===== src/rtl/rs_pkg.sv =====
// rs_pkg: shared RS(255,239,T=8) GF(2^8) parameters, field polynomial and sequencer states.
package rs_pkg;
  localparam int M = 8;
  localparam int TMAX = 8;
  localparam int KMAX = 239;
  localparam int KW = 8;
  localparam int TW = 4;
  localparam logic [M:0] GF_POLY = 9'h11D;
  typedef enum logic [1:0] {IDLE, DATA, SETTLE, PARITY} state_e;
  function automatic logic cfg_legal(input logic [KW-1:0] k, input logic [TW-1:0] t);
    return k != '0 && k <= KW'(KMAX) && t <= TW'(TMAX);
  endfunction
endpackage


===== src/rtl/rs_block_ctrl_if.sv =====
// rs_block_ctrl_if: config, upstream, encoder and downstream signals of the block sequencer.
interface rs_block_ctrl_if;
  import rs_pkg::*;
  logic cfg_valid;
  logic [KW-1:0] cfg_k;
  logic [TW-1:0] cfg_t;
  logic cfg_ready;
  logic err_cfg;
  logic [M-1:0] in_data;
  logic in_valid;
  logic in_ready;
  logic enc_clear;
  logic [M-1:0] enc_in;
  logic enc_in_valid;
  logic [M-1:0] enc_par;
  logic enc_par_shift;
  logic [M-1:0] out_data;
  logic out_valid;
  logic out_last;
  logic out_ready;
  logic busy;
  modport master (
    input cfg_valid, cfg_k, cfg_t, in_data, in_valid, enc_par, out_ready,
    output cfg_ready, err_cfg, in_ready, enc_clear, enc_in, enc_in_valid, enc_par_shift,
    output out_data, out_valid, out_last, busy
  );
  modport slave (
    output cfg_valid, cfg_k, cfg_t, in_data, in_valid, enc_par, out_ready,
    input cfg_ready, err_cfg, in_ready, enc_clear, enc_in, enc_in_valid, enc_par_shift,
    input out_data, out_valid, out_last, busy
  );
endinterface


===== src/rtl/rs_block_ctrl.sv =====
// rs_block_ctrl: per-block sequencer feeding K data bytes to the RS encoder, then draining 2T parity bytes.
module rs_block_ctrl
  import rs_pkg::*;
(
  input logic clk,
  input logic reset,
  rs_block_ctrl_if.master bus
);
  state_e state_q, state_d;
  logic [KW-1:0] k_q, k_d, dcnt_q, dcnt_d;
  logic [TW-1:0] t_q, t_d;
  logic [TW:0] pcnt_q, pcnt_d, npar;
  logic [M-1:0] out_data_q, out_data_d, enc_in_q, enc_in_d;
  logic out_valid_q, out_valid_d, out_last_q, out_last_d;
  logic enc_in_valid_q, enc_in_valid_d, enc_clear_q, enc_clear_d, err_q, err_d;
  logic slot_free, in_rdy, par_shift, last_data;
  assign slot_free = !out_valid_q || bus.out_ready;
  assign npar = {t_q, 1'b0};
  assign last_data = dcnt_q == k_q - KW'(1);
  assign in_rdy = !reset && state_q == DATA && slot_free;
  // parity head is sampled and the encoder advanced on the same edge
  assign par_shift = !reset && state_q == PARITY && slot_free && pcnt_q != npar;
  always_comb begin
    state_d = state_q;
    k_d = k_q;
    t_d = t_q;
    dcnt_d = dcnt_q;
    pcnt_d = pcnt_q;
    enc_in_d = enc_in_q;
    enc_in_valid_d = 1'b0;
    enc_clear_d = 1'b0;
    err_d = 1'b0;
    out_data_d = out_data_q;
    out_valid_d = out_valid_q && !bus.out_ready;
    out_last_d = out_last_q && !bus.out_ready;
    unique case (state_q)
      IDLE: if (bus.cfg_valid) begin
        if (cfg_legal(bus.cfg_k, bus.cfg_t)) begin
          state_d = DATA;
          k_d = bus.cfg_k;
          t_d = bus.cfg_t;
          dcnt_d = '0;
          pcnt_d = '0;
          enc_clear_d = 1'b1;
        end else err_d = 1'b1;
      end
      DATA: if (in_rdy && bus.in_valid) begin
        out_data_d = bus.in_data;
        enc_in_d = bus.in_data;
        out_valid_d = 1'b1;
        enc_in_valid_d = 1'b1;
        dcnt_d = dcnt_q + 1'b1;
        out_last_d = last_data && t_q == '0;
        if (last_data) state_d = t_q == '0 ? IDLE : SETTLE;
      end
      SETTLE: state_d = PARITY;
      PARITY: if (pcnt_q == npar) state_d = IDLE;
        else if (par_shift) begin
          out_data_d = bus.enc_par;
          out_valid_d = 1'b1;
          out_last_d = pcnt_q == npar - 1'b1;
          pcnt_d = pcnt_q + 1'b1;
        end
      default: state_d = IDLE;
    endcase
  end
  always_ff @(posedge clk) begin
    if (reset) begin
      state_q <= IDLE;
      k_q <= '0;
      t_q <= '0;
      dcnt_q <= '0;
      pcnt_q <= '0;
      enc_in_q <= '0;
      enc_in_valid_q <= 1'b0;
      enc_clear_q <= 1'b1;
      err_q <= 1'b0;
      out_data_q <= '0;
      out_valid_q <= 1'b0;
      out_last_q <= 1'b0;
    end else begin
      state_q <= state_d;
      k_q <= k_d;
      t_q <= t_d;
      dcnt_q <= dcnt_d;
      pcnt_q <= pcnt_d;
      enc_in_q <= enc_in_d;
      enc_in_valid_q <= enc_in_valid_d;
      enc_clear_q <= enc_clear_d;
      err_q <= err_d;
      out_data_q <= out_data_d;
      out_valid_q <= out_valid_d;
      out_last_q <= out_last_d;
    end
  end
  assign bus.cfg_ready = !reset && state_q == IDLE;
  assign bus.err_cfg = err_q;
  assign bus.in_ready = in_rdy;
  assign bus.enc_clear = enc_clear_q;
  assign bus.enc_in = enc_in_q;
  assign bus.enc_in_valid = enc_in_valid_q;
  assign bus.enc_par_shift = par_shift;
  assign bus.out_data = out_data_q;
  assign bus.out_valid = out_valid_q;
  assign bus.out_last = out_last_q;
  assign bus.busy = state_q != IDLE;
endmodule

===== src/flat_wrapper.sv =====
// flat-port wrapper written by rule: the top's interface ports become plain ports
module rs_block_ctrl_flat import rs_pkg::*;
  (clk, reset, bus_cfg_valid, bus_cfg_k, bus_cfg_t, bus_in_data, bus_in_valid, bus_enc_par, bus_out_ready, bus_cfg_ready, bus_err_cfg, bus_in_ready, bus_enc_clear, bus_enc_in, bus_enc_in_valid, bus_enc_par_shift, bus_out_data, bus_out_valid, bus_out_last, bus_busy);
  rs_block_ctrl_if bus_i ();
  input logic clk;
  input logic reset;
  input wire logic [$bits(bus_i.cfg_valid)-1:0] bus_cfg_valid;
  input wire logic [$bits(bus_i.cfg_k)-1:0] bus_cfg_k;
  input wire logic [$bits(bus_i.cfg_t)-1:0] bus_cfg_t;
  input wire logic [$bits(bus_i.in_data)-1:0] bus_in_data;
  input wire logic [$bits(bus_i.in_valid)-1:0] bus_in_valid;
  input wire logic [$bits(bus_i.enc_par)-1:0] bus_enc_par;
  input wire logic [$bits(bus_i.out_ready)-1:0] bus_out_ready;
  output wire logic [$bits(bus_i.cfg_ready)-1:0] bus_cfg_ready;
  output wire logic [$bits(bus_i.err_cfg)-1:0] bus_err_cfg;
  output wire logic [$bits(bus_i.in_ready)-1:0] bus_in_ready;
  output wire logic [$bits(bus_i.enc_clear)-1:0] bus_enc_clear;
  output wire logic [$bits(bus_i.enc_in)-1:0] bus_enc_in;
  output wire logic [$bits(bus_i.enc_in_valid)-1:0] bus_enc_in_valid;
  output wire logic [$bits(bus_i.enc_par_shift)-1:0] bus_enc_par_shift;
  output wire logic [$bits(bus_i.out_data)-1:0] bus_out_data;
  output wire logic [$bits(bus_i.out_valid)-1:0] bus_out_valid;
  output wire logic [$bits(bus_i.out_last)-1:0] bus_out_last;
  output wire logic [$bits(bus_i.busy)-1:0] bus_busy;
  assign bus_i.cfg_valid = bus_cfg_valid;
  assign bus_i.cfg_k = bus_cfg_k;
  assign bus_i.cfg_t = bus_cfg_t;
  assign bus_i.in_data = bus_in_data;
  assign bus_i.in_valid = bus_in_valid;
  assign bus_i.enc_par = bus_enc_par;
  assign bus_i.out_ready = bus_out_ready;
  assign bus_cfg_ready = bus_i.cfg_ready;
  assign bus_err_cfg = bus_i.err_cfg;
  assign bus_in_ready = bus_i.in_ready;
  assign bus_enc_clear = bus_i.enc_clear;
  assign bus_enc_in = bus_i.enc_in;
  assign bus_enc_in_valid = bus_i.enc_in_valid;
  assign bus_enc_par_shift = bus_i.enc_par_shift;
  assign bus_out_data = bus_i.out_data;
  assign bus_out_valid = bus_i.out_valid;
  assign bus_out_last = bus_i.out_last;
  assign bus_busy = bus_i.busy;
  rs_block_ctrl u_core (.clk(clk), .reset(reset), .bus(bus_i));
endmodule

===== config.mk =====
export PLATFORM = asap7
export DESIGN_NAME = rs_block_ctrl_flat
export DESIGN_NICKNAME = d
export VERILOG_FILES = /design/src/rtl/rs_pkg.sv /design/src/rtl/rs_block_ctrl_if.sv /design/src/rtl/rs_block_ctrl.sv /design/src/flat_wrapper.sv
export SDC_FILE = /design/constraint.sdc
export NUM_CORES = 1
export LEC_CHECK = 0
export BUFFER_PORTS_ARGS = -buffer_cell BUFx4_ASAP7_75t_R
export CAP_MARGIN = 20
export CORE_MARGIN = 1
export CORE_UTILIZATION = 45
export CORNER = BC
export CTS_BUF_LIST = BUFx8_ASAP7_75t_R
export DETAILED_ROUTE_END_ITERATION = 6
export PLACE_DENSITY = 0.78
export SYNTH_ARGS = -nofsm -noshare
export SYNTH_HDL_FRONTEND = slang
export SYNTH_SLANG_ARGS = --single-unit

===== constraint.sdc =====
# times in ps, capacitances in fF
create_clock -name clk -period 200 [get_ports clk]
set_input_delay 10 -clock clk [delete_from_list [all_inputs] [get_ports clk]]
set_output_delay 10 -clock clk [all_outputs]
set_load 3 [all_outputs]

==> metrics.txt, run 1 <==
# TYPE chip_impl_metric gauge
chip_impl_info{name="outcome",value="completed"} 1
chip_impl_metric{name="drt_first_iter_violations",unit=""} 87
chip_impl_info{name="timing.critical_path.max_delay_family",value="buffers and inverters"} 1
chip_impl_metric{name="grt_overflow",unit=""} 0
chip_impl_metric{name="cp.arrival",unit="ps"} 186
chip_impl_metric{name="n_antenna_cell",unit=""} 0
chip_impl_metric{name="post-route-period-util",unit="%"} 98.2
chip_impl_metric{name="worst_slew_pin_slew",unit="ps"} 60.3
chip_impl_metric{name="combinational_power_share",unit="%"} 34.4
chip_impl_info{name="clock-root-buffer",value="BUFx8"} 1
chip_impl_metric{name="setup_total_negative_slack",unit="ps"} 0
chip_impl_metric{name="maxClockFrequency",unit="MHz"} 5090
chip_impl_metric{name="layout.core_utilization",unit="%"} 59.1
chip_impl_metric{name="leakage",unit="µW"} 0.0357
chip_impl_metric{name="cts_max_level",unit=""} 2
chip_impl_metric{name="initial_core_util",unit="%"} 46.2
chip_impl_metric{name="die_w",unit="µm"} 11.4
chip_impl_metric{name="grt_first_pass_wirelength",unit="µm"} 1270
chip_impl_metric{name="vdd_drop_max",unit="mV"} 7.24
chip_impl_metric{name="timing.critical_path.fanout_max",unit=""} 5
chip_impl_metric{name="synth-warning-count",unit=""} 1
chip_impl_metric{name="nets",unit=""} 429
chip_impl_info{name="crit_path_top_delay_cell",value="DFFHQNx1"} 1
chip_impl_metric{name="numPortBuffers",unit=""} 57
chip_impl_metric{name="report.final.setup_viol",unit=""} 0
chip_impl_metric{name="grtUsageTotal",unit="%"} 7.58
chip_impl_metric{name="areaGrowthSynthToFinish",unit="%"} 28.0
chip_impl_metric{name="power.clock.fraction",unit="%"} 24.0
chip_impl_metric{name="max-clock-path-buffers",unit=""} 2
chip_impl_metric{name="routabilityCongestion",unit=""} 0.528
chip_impl_metric{name="boundaryPins",unit=""} 58
chip_impl_info{name="critPathCaptureType",value="output port"} 1
chip_impl_metric{name="synth_sequential_area_ratio",unit="%"} 35.3
chip_impl_metric{name="clock_skew",unit="ps"} 2.22
chip_impl_metric{name="synth_area",unit="µm²"} 39.6
chip_impl_metric{name="grt_max_degree",unit=""} 38
chip_impl_info{name="crit_path_cell_trace",value="BUFx3 -> OR2x2 -> OR3x2 -> BUFx4f -> NOR2x2 -> BUFx4"} 1
chip_impl_info{name="cell_type_contributing_the_most_total_cell_area_after_synthesis",value="DFFHQNx1"} 1
chip_impl_info{name="yosys_most_used_dff",value="DFFHQNx1"} 1
chip_impl_metric{name="seq_power_share",unit="%"} 41.6
chip_impl_metric{name="powerDensity",unit="nW/µm²"} 20300
chip_impl_metric{name="avgRoutedWirePerCell",unit="µm"} 1.68
chip_impl_metric{name="dp_hpwl",unit="µm"} 589
chip_impl_metric{name="vias_per_cell",unit=""} 6.35
chip_impl_metric{name="post-route-worst-setup-slack",unit="ps"} 3.67
chip_impl_metric{name="rows",unit=""} 34
chip_impl_metric{name="synth_cell_type_count",unit=""} 35
chip_impl_metric{name="num_vias",unit=""} 2953
chip_impl_metric{name="worst_setup_hold_path_clk_slew",unit="ps"} 14
chip_impl_metric{name="route.detailed.drc",unit=""} 0
chip_impl_metric{name="cp_num_buf_inv",unit=""} 3
chip_impl_metric{name="die_footprint",unit="µm²"} 130
chip_impl_metric{name="power.switching_fraction",unit="%"} 29.1
chip_impl_metric{name="drtAntennaViolNets",unit=""} 0
chip_impl_metric{name="core",unit="µm²"} 85.8
chip_impl_metric{name="insertion_delay",unit="ps"} 37
chip_impl_info{name="worst_hold_path_type",value="in -> reg"} 1
chip_impl_metric{name="place_worst_setup_slack",unit="ps"} 4.67
chip_impl_metric{name="required_worst_endpoint",unit="ps"} 190
chip_impl_metric{name="die_h",unit="µm"} 11.4
chip_impl_metric{name="synthCells",unit=""} 306
chip_impl_info{name="critPathLaunchType",value="flip-flop"} 1
chip_impl_metric{name="asyncSetResetFlopFracSynth",unit="%"} 0
chip_impl_metric{name="cts_inserted_buffers",unit=""} 5
chip_impl_info{name="critPathKind",value="reg -> out"} 1
chip_impl_metric{name="first_global_vias",unit=""} 2828
chip_impl_metric{name="drt_first_pass_iters",unit=""} 4
chip_impl_metric{name="routed_wirelength",unit="µm"} 783
chip_impl_metric{name="timing.final.crit_period",unit="ps"} 196
chip_impl_metric{name="final_layout_size_suffix_gt1_share",unit="%"} 52.4
chip_impl_metric{name="dpl_cell_area",unit="µm²"} 48.1
chip_impl_metric{name="critical-path-max-stage-delay",unit="ps"} 39
chip_impl_metric{name="final_area",unit="µm²"} 50.7
chip_impl_metric{name="area_share_of_the_largest_cell_type_after_synthesis",unit="%"} 35.3
chip_impl_metric{name="postSynthRegisterBits",unit=""} 48
chip_impl_metric{name="slew-limit-headroom",unit="%"} 81.1
chip_impl_info{name="clock_tree_from_tritoncts",value="done"} 1
chip_impl_info{name="most-common-layout-cells",value="BUFx4 (57), DFFHQNx1 (48), INVx1 (37)"} 1
chip_impl_info{name="synth.area.top_cells",value="DFFHQNx1 (35%), OA211x2 (9.7%), NAND2x1 (5.3%), XNOR2x2 (5.3%), INVx1 (4.1%)"} 1
chip_impl_metric{name="layout.filler_cells",unit=""} 447
chip_impl_metric{name="syn_area_per_cell",unit="µm²"} 0.130
chip_impl_metric{name="timing_hold_violations_final",unit=""} 0
chip_impl_metric{name="p_switching",unit="µW"} 300
chip_impl_metric{name="synth_fp_nets",unit=""} 339
chip_impl_metric{name="total_power_draw",unit="µW"} 1030
chip_impl_metric{name="tritoncts_num_sinks",unit=""} 48
chip_impl_metric{name="slew_violations",unit=""} 0
chip_impl_info{name="layout.cells.most_common",value="BUFx4"} 1
chip_impl_metric{name="p_int",unit="µW"} 731
chip_impl_metric{name="maxCapViolations",unit=""} 0
## worst min-delay path: stages
cell and delay (ps):
BUFx2 10, BUFx4 20, AND3x1 13
## worst paths after layout
kind,startpoint,to,slack [ps],depth (start not counted)
hold / removal,bus_cfg_valid,u_core.bus.err_cfg,4,3
setup reg to reg,u_core.state_q[1],u_core.dcnt_q[3],7,8
hold reg to reg,u_core.bus.enc_in[6],u_core.bus.enc_in[6],52,2
setup / recovery,u_core.state_q[1],bus_enc_par_shift,4,6
## power by group through the flow
stage,logic (µW),registers [µW],clock network (µW)
2_1_floorplan,251,443,0
3_3_place_gp,341,442,0
3_5_place_dp,344,442,0
4_1_cts,355,429,250
5_1_grt,369,430,258
6_report,354,429,248
## repair_timing
action,4_1_cts,5_1_grt
endpoints found under the hold margin,10,0
hold buffers,10,0
gates resized for setup,1,1
gates cloned,0,0
setup buffers,8,1
endpoints found under the setup margin,1,1
pin swaps,1,0
## per-layer routing
layer,vias up,routed length (µm),global-route usage [%]
M1,1222,-,-
M2,1560,301,17.0
M3,155,379,15.3
M4,16,87,2.49
M5,0,14,2.09
M6,0,0,0
M7,-,0,0
## registers in the layout (all words and copies together), names as in the netlist
signal / cells
u_core.bus.out_valid: 1
u_core.bus.err_cfg: 1
u_core.bus.enc_clear: 1
u_core.state_q: 2
u_core.bus.out_last: 1
u_core.pcnt_q: 5
u_core.t_q: 4
u_core.bus.out_data: 8
u_core.k_q: 8
u_core.dcnt_q: 8
u_core.bus.enc_in_valid: 1
u_core.bus.enc_in: 8
## synthesized netlist by cell type (2+ instances only)
cell      instances
AO21x1           13
AO211x2           2
NOR3x1            2
AND2x2           13
AOI21x1          11
AND5x1            2
OR4x1             5
XNOR2x2          13
OAI21x1           2
DFFHQNx1         48
OA21x2            6
BUFx6f            5
AND3x1           12
OA211x2          33
XOR2x2            7
AOI211x1          3
NAND2x1          24
OR2x2            14
INVx1            37
BUFx3             2
OR3x1             9
INVx4             2
NOR2x1           11
AND4x1            8
BUFx2            12
## layout make-up
cell class / instances / area (µm²) / area share [%]
tap: 68 / 1.98 / 3.91
clock inverter: 3 / 0.219 / 0.431
timing repair buffer: 103 / 9.84 / 19.4
multi-input combinational: 199 / 22.0 / 43.4
clock buffer: 5 / 0.875 / 1.72
sequential: 48 / 14.0 / 27.6
inverter: 39 / 1.79 / 3.54
## stage by stage
stage,instances,hold slack (ps)
2_1_floorplan,306,9.46
3_3_place_gp,439,33.7
3_5_place_dp,439,33.5
4_1_cts,464,4.12
5_1_grt,465,3.92
6_report,465,4.04
## cells by family after synthesis
group	after synthesis	share of synthesized area, %
flip-flops	48	35.3
AO/OA/AOI/OAI	74	22.2
AND/OR/NAND/NOR	105	25.1
XOR/XNOR	20	8.09
buffers and inverters	59	9.30
Power figures use the tool's default switching activity.
==> run 2, diff against run 1 <==
--- a/config.mk
+++ b/config.mk
@@ -8,11 +8,12 @@
 export BUFFER_PORTS_ARGS = -buffer_cell BUFx4_ASAP7_75t_R
 export CAP_MARGIN = 20
 export CORE_MARGIN = 1
-export CORE_UTILIZATION = 45
+export CORE_UTILIZATION = 52
 export CORNER = BC
 export CTS_BUF_LIST = BUFx8_ASAP7_75t_R
 export DETAILED_ROUTE_END_ITERATION = 6
-export PLACE_DENSITY = 0.78
+export MAX_ROUTING_LAYER = M5
+export PLACE_DENSITY = 0.86
 export SYNTH_ARGS = -nofsm -noshare
 export SYNTH_HDL_FRONTEND = slang
 export SYNTH_SLANG_ARGS = --single-unit
==> metrics.txt, run 2 (synthesis results as in run 1) <==
# TYPE chip_impl_metric gauge
chip_impl_metric{name="first_global_vias",unit=""} 2830
chip_impl_metric{name="grt_overflow",unit=""} 0
chip_impl_metric{name="maxCapViolations",unit=""} 0
chip_impl_metric{name="n_antenna_cell",unit=""} 0
chip_impl_info{name="layout.cells.most_common",value="BUFx4"} 1
chip_impl_info{name="crit_path_top_delay_cell",value="DFFHQNx1"} 1
chip_impl_metric{name="final_area",unit="µm²"} 50.6
chip_impl_metric{name="slew-limit-headroom",unit="%"} 82.0
chip_impl_info{name="timing.rr.start",value="u_core.dcnt_q[2]"} 1
chip_impl_metric{name="tritoncts_num_sinks",unit=""} 48
chip_impl_metric{name="dpl_cell_area",unit="µm²"} 48.0
chip_impl_info{name="clock_tree_from_tritoncts",value="done"} 1
chip_impl_info{name="most-common-layout-cells",value="BUFx4 (57), DFFHQNx1 (48), INVx1 (37)"} 1
chip_impl_info{name="worst_setup_path_startpoint",value="u_core.t_q[0]"} 1
chip_impl_metric{name="final_layout_size_suffix_gt1_share",unit="%"} 52.4
chip_impl_metric{name="die_w",unit="µm"} 10.7
chip_impl_metric{name="boundaryPins",unit=""} 58
chip_impl_metric{name="cp.arrival",unit="ps"} 185
chip_impl_info{name="rsz0062_at_grt",value="yes"} 1
chip_impl_metric{name="grtUsageTotal",unit="%"} 11.2
chip_impl_metric{name="r2r_slack",unit="ps"} 7
chip_impl_metric{name="dp_hpwl",unit="µm"} 581
chip_impl_metric{name="drt_first_pass_iters",unit=""} 3
chip_impl_metric{name="report.final.setup_viol",unit=""} 0
chip_impl_metric{name="maxClockFrequency",unit="MHz"} 5130
chip_impl_metric{name="drt_first_iter_violations",unit=""} 24
chip_impl_metric{name="timing.critical_path.fanout_max",unit=""} 6
chip_impl_metric{name="timing_hold_violations_final",unit=""} 0
chip_impl_metric{name="vias_per_cell",unit=""} 6.53
chip_impl_info{name="crit_path_cell_trace",value="XNOR2x2 -> AND5x2 -> NOR2x2 -> BUFx4"} 1
chip_impl_metric{name="die_h",unit="µm"} 10.7
chip_impl_metric{name="initial_core_util",unit="%"} 52.8
chip_impl_metric{name="areaGrowthSynthToFinish",unit="%"} 27.7
chip_impl_metric{name="timing.final.crit_period",unit="ps"} 195
chip_impl_metric{name="multi_input_area",unit="µm²"} 22.0
chip_impl_metric{name="grt_first_pass_wirelength",unit="µm"} 1270
chip_impl_metric{name="grt_max_degree",unit=""} 38
chip_impl_metric{name="routabilityCongestion",unit=""} 0.556
chip_impl_info{name="endpoint",value="bus_enc_par_shift"} 1
chip_impl_metric{name="sequential_cell_area",unit="µm²"} 14.0
chip_impl_metric{name="insertion_delay",unit="ps"} 38
chip_impl_metric{name="critical-path-max-stage-delay",unit="ps"} 47
chip_impl_metric{name="worst_setup_hold_path_clk_slew",unit="ps"} 17
chip_impl_info{name="clock-root-buffer",value="BUFx8"} 1
chip_impl_metric{name="rows",unit=""} 32
chip_impl_metric{name="avgRoutedWirePerCell",unit="µm"} 1.69
chip_impl_metric{name="drtAntennaViolNets",unit=""} 0
chip_impl_metric{name="post-route-worst-setup-slack",unit="ps"} 5.21
chip_impl_metric{name="cts_max_level",unit=""} 2
chip_impl_info{name="worst_hold_path_type",value="in -> reg"} 1
chip_impl_metric{name="max-clock-path-buffers",unit=""} 2
chip_impl_metric{name="layout.core_utilization",unit="%"} 67.4
chip_impl_metric{name="nets",unit=""} 429
chip_impl_metric{name="leakage",unit="µW"} 0.0355
chip_impl_metric{name="required_worst_endpoint",unit="ps"} 190
chip_impl_metric{name="core",unit="µm²"} 75.1
chip_impl_metric{name="worst_slew_pin_slew",unit="ps"} 57.6
chip_impl_metric{name="post-route-period-util",unit="%"} 97.4
chip_impl_metric{name="powerDensity",unit="nW/µm²"} 20700
chip_impl_metric{name="numPortBuffers",unit=""} 57
chip_impl_info{name="rr_endpoint",value="u_core.bus.out_last"} 1
chip_impl_info{name="critPathKind",value="reg -> out"} 1
chip_impl_metric{name="routed_wirelength",unit="µm"} 781
chip_impl_metric{name="num_vias",unit=""} 3009
chip_impl_metric{name="layout.filler_cells",unit=""} 366
chip_impl_metric{name="route.detailed.drc",unit=""} 0
chip_impl_info{name="critPathCaptureType",value="output port"} 1
chip_impl_metric{name="rr_worst_depth",unit=""} 5
chip_impl_info{name="outcome",value="completed"} 1
chip_impl_info{name="critPathLaunchType",value="flip-flop"} 1
chip_impl_metric{name="die_footprint",unit="µm²"} 115
chip_impl_metric{name="vdd_drop_max",unit="mV"} 6.16
chip_impl_metric{name="place_worst_setup_slack",unit="ps"} 1.41
chip_impl_metric{name="cts_inserted_buffers",unit=""} 5
chip_impl_metric{name="slew_violations",unit=""} 0
chip_impl_metric{name="clock_skew",unit="ps"} 3.16
## run 2: cell types whose count changed in the layout (fill, tap and decap cells not counted)
cell / previous run / this run
BUFx3: 33 / 34
BUFx4f: 1 / 0
INVx2: 1 / 0
INVx3: 1 / 0
INVx4: 3 / 4
INVx5: 0 / 1
## run 2: how the worst min path moves through the flow
stage                  start            endpoint  slack, ps  cells past startpoint
2_1_floorplan  bus_cfg_valid  u_core.bus.err_cfg          9                      1
3_3_place_gp   bus_cfg_valid  u_core.bus.err_cfg         33                      2
3_5_place_dp   bus_cfg_valid  u_core.bus.err_cfg         33                      2
4_1_cts        bus_cfg_valid  u_core.bus.err_cfg          3                      3
5_1_grt        bus_cfg_valid  u_core.bus.err_cfg          2                      3
6_report       bus_cfg_valid  u_core.bus.err_cfg          2                      3
## run 2: area by class of cell
class                   count  area share (%)
clock inverters             3           0.547
flip-flops and latches     48            27.6
inverters                  39            3.54
multi-input cells         199            43.5
repair buffers            103            19.4
clock buffers               5            1.73
well taps                  64            3.69
## run 2: stage by stage
stage	hold WS [ps]	setup TNS (ps)	std cells	total power [µW]
6_report	1.98	0	461	1050
4_1_cts	3.29	0	457	1040
2_1_floorplan	9.46	-18.5	306	694
5_1_grt	2.48	-0.00110	461	1070
3_3_place_gp	33.2	0	436	783
3_5_place_dp	33.2	0	436	788
## run 2: metal layers
layer  wire, µm  vias to the layer above  GRT usage [%]
M1            -                     1222              -
M2          302                     1631           18.9
M3          386                      139           17.9
M4           73                       17           2.26
M5           18                        0           2.72
M6            0                        0              -
M7            0                        -              -
## run 2: critical path: cells and delay by family, from the launching register on
kind / cells / cell delay, ps
DFF: 1 / 47
and+or+nand+nor: 2 / 51
xor gates and xnor gates: 1 / 25
buffers and inverters: 1 / 22
## run 2: repair_timing
action	4_1_cts	5_1_grt
setup buffers	4	4
endpoints found under the hold margin	10	0
endpoints found under the setup margin	1	3
hold buffers	10	0
pin swaps	1	0
resized for setup	1	2
## run 2: power breakdown
group	internal (µW)	leakage, µW	switching, µW
Combinational	201	0.0267	154
Sequential	409	0.00784	20.3
Clock	124	0.000973	138
Total	734	0.0355	311
==> run 3, diff against run 2 <==
--- a/config.mk
+++ b/config.mk
@@ -14,6 +14,7 @@
 export DETAILED_ROUTE_END_ITERATION = 6
 export MAX_ROUTING_LAYER = M5
 export PLACE_DENSITY = 0.86
+export SETUP_SLACK_MARGIN = 20.0
 export SYNTH_ARGS = -nofsm -noshare
 export SYNTH_HDL_FRONTEND = slang
 export SYNTH_SLANG_ARGS = --single-unit
==> metrics.txt, run 3 (synthesis results as in run 1) <==
# TYPE chip_impl_metric gauge
chip_impl_metric{name="cts_max_level",unit=""} 2
chip_impl_metric{name="areaGrowthSynthToFinish",unit="%"} 32.2
chip_impl_metric{name="drtAntennaViolNets",unit=""} 0
chip_impl_info{name="crit_path_top_delay_cell",value="OR5x2"} 1
chip_impl_metric{name="required_worst_endpoint",unit="ps"} 231
chip_impl_metric{name="route.detailed.drc",unit=""} 0
chip_impl_info{name="outcome",value="completed"} 1
chip_impl_info{name="clock-root-buffer",value="BUFx8"} 1
chip_impl_metric{name="dp_hpwl",unit="µm"} 585
chip_impl_metric{name="initial_core_util",unit="%"} 52.8
chip_impl_metric{name="report.final.setup_viol",unit=""} 0
chip_impl_metric{name="p_int",unit="µW"} 758
chip_impl_metric{name="routed_wirelength",unit="µm"} 822
chip_impl_metric{name="vias_per_cell",unit=""} 6.43
chip_impl_metric{name="die_w",unit="µm"} 10.7
chip_impl_metric{name="grt_overflow",unit=""} 0
chip_impl_info{name="critPathKind",value="reg -> reg"} 1
chip_impl_metric{name="p_switching",unit="µW"} 321
chip_impl_metric{name="leakage",unit="µW"} 0.0380
chip_impl_info{name="worst_hold_path_type",value="in -> reg"} 1
chip_impl_info{name="crit_path_cell_trace",value="BUFx3 -> INVx4 -> OR5x2 -> INVx4 -> BUFx6f -> AO211x2 -> AND3x1 -> AO21x1"} 1
chip_impl_metric{name="maxCapViolations",unit=""} 0
chip_impl_metric{name="cp_num_buf_inv",unit=""} 4
chip_impl_metric{name="first_global_vias",unit=""} 2965
chip_impl_metric{name="avgRoutedWirePerCell",unit="µm"} 1.74
chip_impl_metric{name="drt_first_iter_violations",unit=""} 83
chip_impl_metric{name="cp.arrival",unit="ps"} 221
chip_impl_info{name="layout.cells.most_common",value="BUFx4"} 1
chip_impl_info{name="most-common-layout-cells",value="BUFx4 (56), DFFHQNx1 (45), BUFx3 (38)"} 1
chip_impl_metric{name="clock_skew",unit="ps"} 2.55
chip_impl_metric{name="core",unit="µm²"} 75.1
chip_impl_metric{name="boundaryPins",unit=""} 58
chip_impl_metric{name="post-route-period-util",unit="%"} 95.3
chip_impl_metric{name="maxClockFrequency",unit="MHz"} 5250
chip_impl_metric{name="timing.final.crit_period",unit="ps"} 191
chip_impl_metric{name="max-clock-path-buffers",unit=""} 2
chip_impl_metric{name="grt_max_degree",unit=""} 38
chip_impl_metric{name="nets",unit=""} 441
chip_impl_metric{name="die_h",unit="µm"} 10.7
chip_impl_info{name="timing.critical_path.max_delay_family",value="simple AND/OR/NAND/NOR gates"} 1
chip_impl_metric{name="powerDensity",unit="nW/µm²"} 20600
chip_impl_metric{name="rows",unit=""} 32
chip_impl_metric{name="routabilityCongestion",unit=""} 0.612
chip_impl_metric{name="power.clock.fraction",unit="%"} 24.3
chip_impl_metric{name="layout.filler_cells",unit=""} 351
chip_impl_metric{name="critical-path-max-stage-delay",unit="ps"} 42
chip_impl_metric{name="cts_inserted_buffers",unit=""} 5
chip_impl_metric{name="grt_first_pass_wirelength",unit="µm"} 1310
chip_impl_metric{name="seq_power_share",unit="%"} 40.1
chip_impl_info{name="clock_tree_from_tritoncts",value="done"} 1
chip_impl_metric{name="sequential_cell_area",unit="µm²"} 14.0
chip_impl_metric{name="fin_hold_ws",unit="ps"} 3.34
chip_impl_metric{name="n_antenna_cell",unit=""} 0
chip_impl_metric{name="slew-limit-headroom",unit="%"} 81.6
chip_impl_metric{name="insertion_delay",unit="ps"} 38
chip_impl_metric{name="power.switching_fraction",unit="%"} 29.8
chip_impl_metric{name="timing.critical_path.fanout_max",unit=""} 16
chip_impl_metric{name="final_cells",unit=""} 473
chip_impl_metric{name="num_vias",unit=""} 3043
chip_impl_metric{name="slew_violations",unit=""} 0
chip_impl_info{name="rsz0062_at_grt",value="yes"} 1
chip_impl_metric{name="dpl.cell_count",unit=""} 430
chip_impl_metric{name="worst_slew_pin_slew",unit="ps"} 58.9
chip_impl_info{name="critPathCaptureType",value="flip-flop"} 1
chip_impl_metric{name="tritoncts_num_sinks",unit=""} 48
chip_impl_metric{name="die_footprint",unit="µm²"} 115
chip_impl_info{name="critPathMostFrequentCell",value="INVx4"} 1
chip_impl_metric{name="numPortBuffers",unit=""} 57
chip_impl_metric{name="vdd_drop_max",unit="mV"} 5.70
chip_impl_metric{name="final_layout_size_suffix_gt1_share",unit="%"} 55.0
chip_impl_metric{name="timing_hold_violations_final",unit=""} 0
chip_impl_metric{name="grtUsageTotal",unit="%"} 11.5
chip_impl_metric{name="combinational_power_share",unit="%"} 35.6
chip_impl_info{name="critPathLaunchType",value="flip-flop"} 1
chip_impl_metric{name="multi_input_area",unit="µm²"} 22.3
chip_impl_metric{name="drt_first_pass_iters",unit=""} 4
chip_impl_metric{name="worst_setup_hold_path_clk_slew",unit="ps"} 16
[run 3: changes by cell type in the layout (fill, tap and decap cells not counted), moves of 3 or more]
cell / before / now
DFFHQNx2: 0 / 3
BUFx3: 34 / 38
BUFx6f: 2 / 10
DFFHQNx1: 48 / 45
[run 3: power by group through the flow]
| stage | Combinational [µW] | Sequential (µW) | Clock [µW] |
|---|---|---|---|
| final | 384 | 433 | 263 |
| after floorplan | 253 | 445 | 0 |
| after CTS | 370 | 434 | 262 |
| after detailed placement | 337 | 448 | 0 |
| after global placement | 333 | 447 | 0 |
| after global routing | 398 | 435 | 273 |
[run 3: routing by layer]
layer | vias to the layer above | routed length, µm | track usage [%]
M1 | 1246 | - | -
M5 | 0 | 23 | 2.35
M2 | 1600 | 303 | 19.3
M3 | 171 | 418 | 18.7
M4 | 26 | 78 | 2.62
M6 | 0 | 0 | -
M7 | - | 0 | -
[run 3: final timing paths]
kind | start | to | slack [ps] | cells after the start
setup / recovery | u_core.state_q[1] | u_core.state_q[1] | 9 | 8
hold / removal | bus_cfg_valid | u_core.bus.err_cfg | 3 | 3
setup reg to reg | u_core.state_q[1] | u_core.state_q[1] | 9 | 8
hold reg to reg | u_core.pcnt_q[3] | u_core.pcnt_q[3] | 49 | 2
[run 3: timing repair]
action / CTS / global route
pin swaps: 8 / 10
setup endpoints to repair: 25 / 28
gates cloned: 0 / 1
hold endpoints to repair: 10 / 0
hold buffers: 10 / 0
gates resized for setup: 10 / 6
setup buffers: 15 / 9
[run 3: worst register-to-register path, stage by stage (launching register included)]
cell and delay [ps]:
DFFHQNx1 41, BUFx3 17, INVx4 5, OR5x2 42
INVx4 9, BUFx6f 18, AO211x2 22, AND3x1 18
AO21x1 14
[run 3: cell type report]
class                           instances  area share [%]
Multi-Input combinational cell        199            42.5
Sequential cell                        48            26.8
Tap cell                               64            3.56
Clock buffer                            5            1.67
Clock inverter                          3           0.529
Timing Repair Buffer                  115            21.6
Inverter                               39            3.42
[run 3: stage by stage]
step	total power, µW	setup TNS (ps)	util (%)	cell area [µm²]	worst slack, ps
3_5_place_dp	784	0	63.6	47.8	2.74
3_3_place_gp	780	0	63.6	47.8	6.51
5_1_grt	1110	0	69.8	52.4	4.00
2_1_floorplan	697	-18.6	-	39.8	-7.39
4_1_cts	1070	0	68.4	51.4	10.5
6_report	1080	0	69.8	52.4	9.44
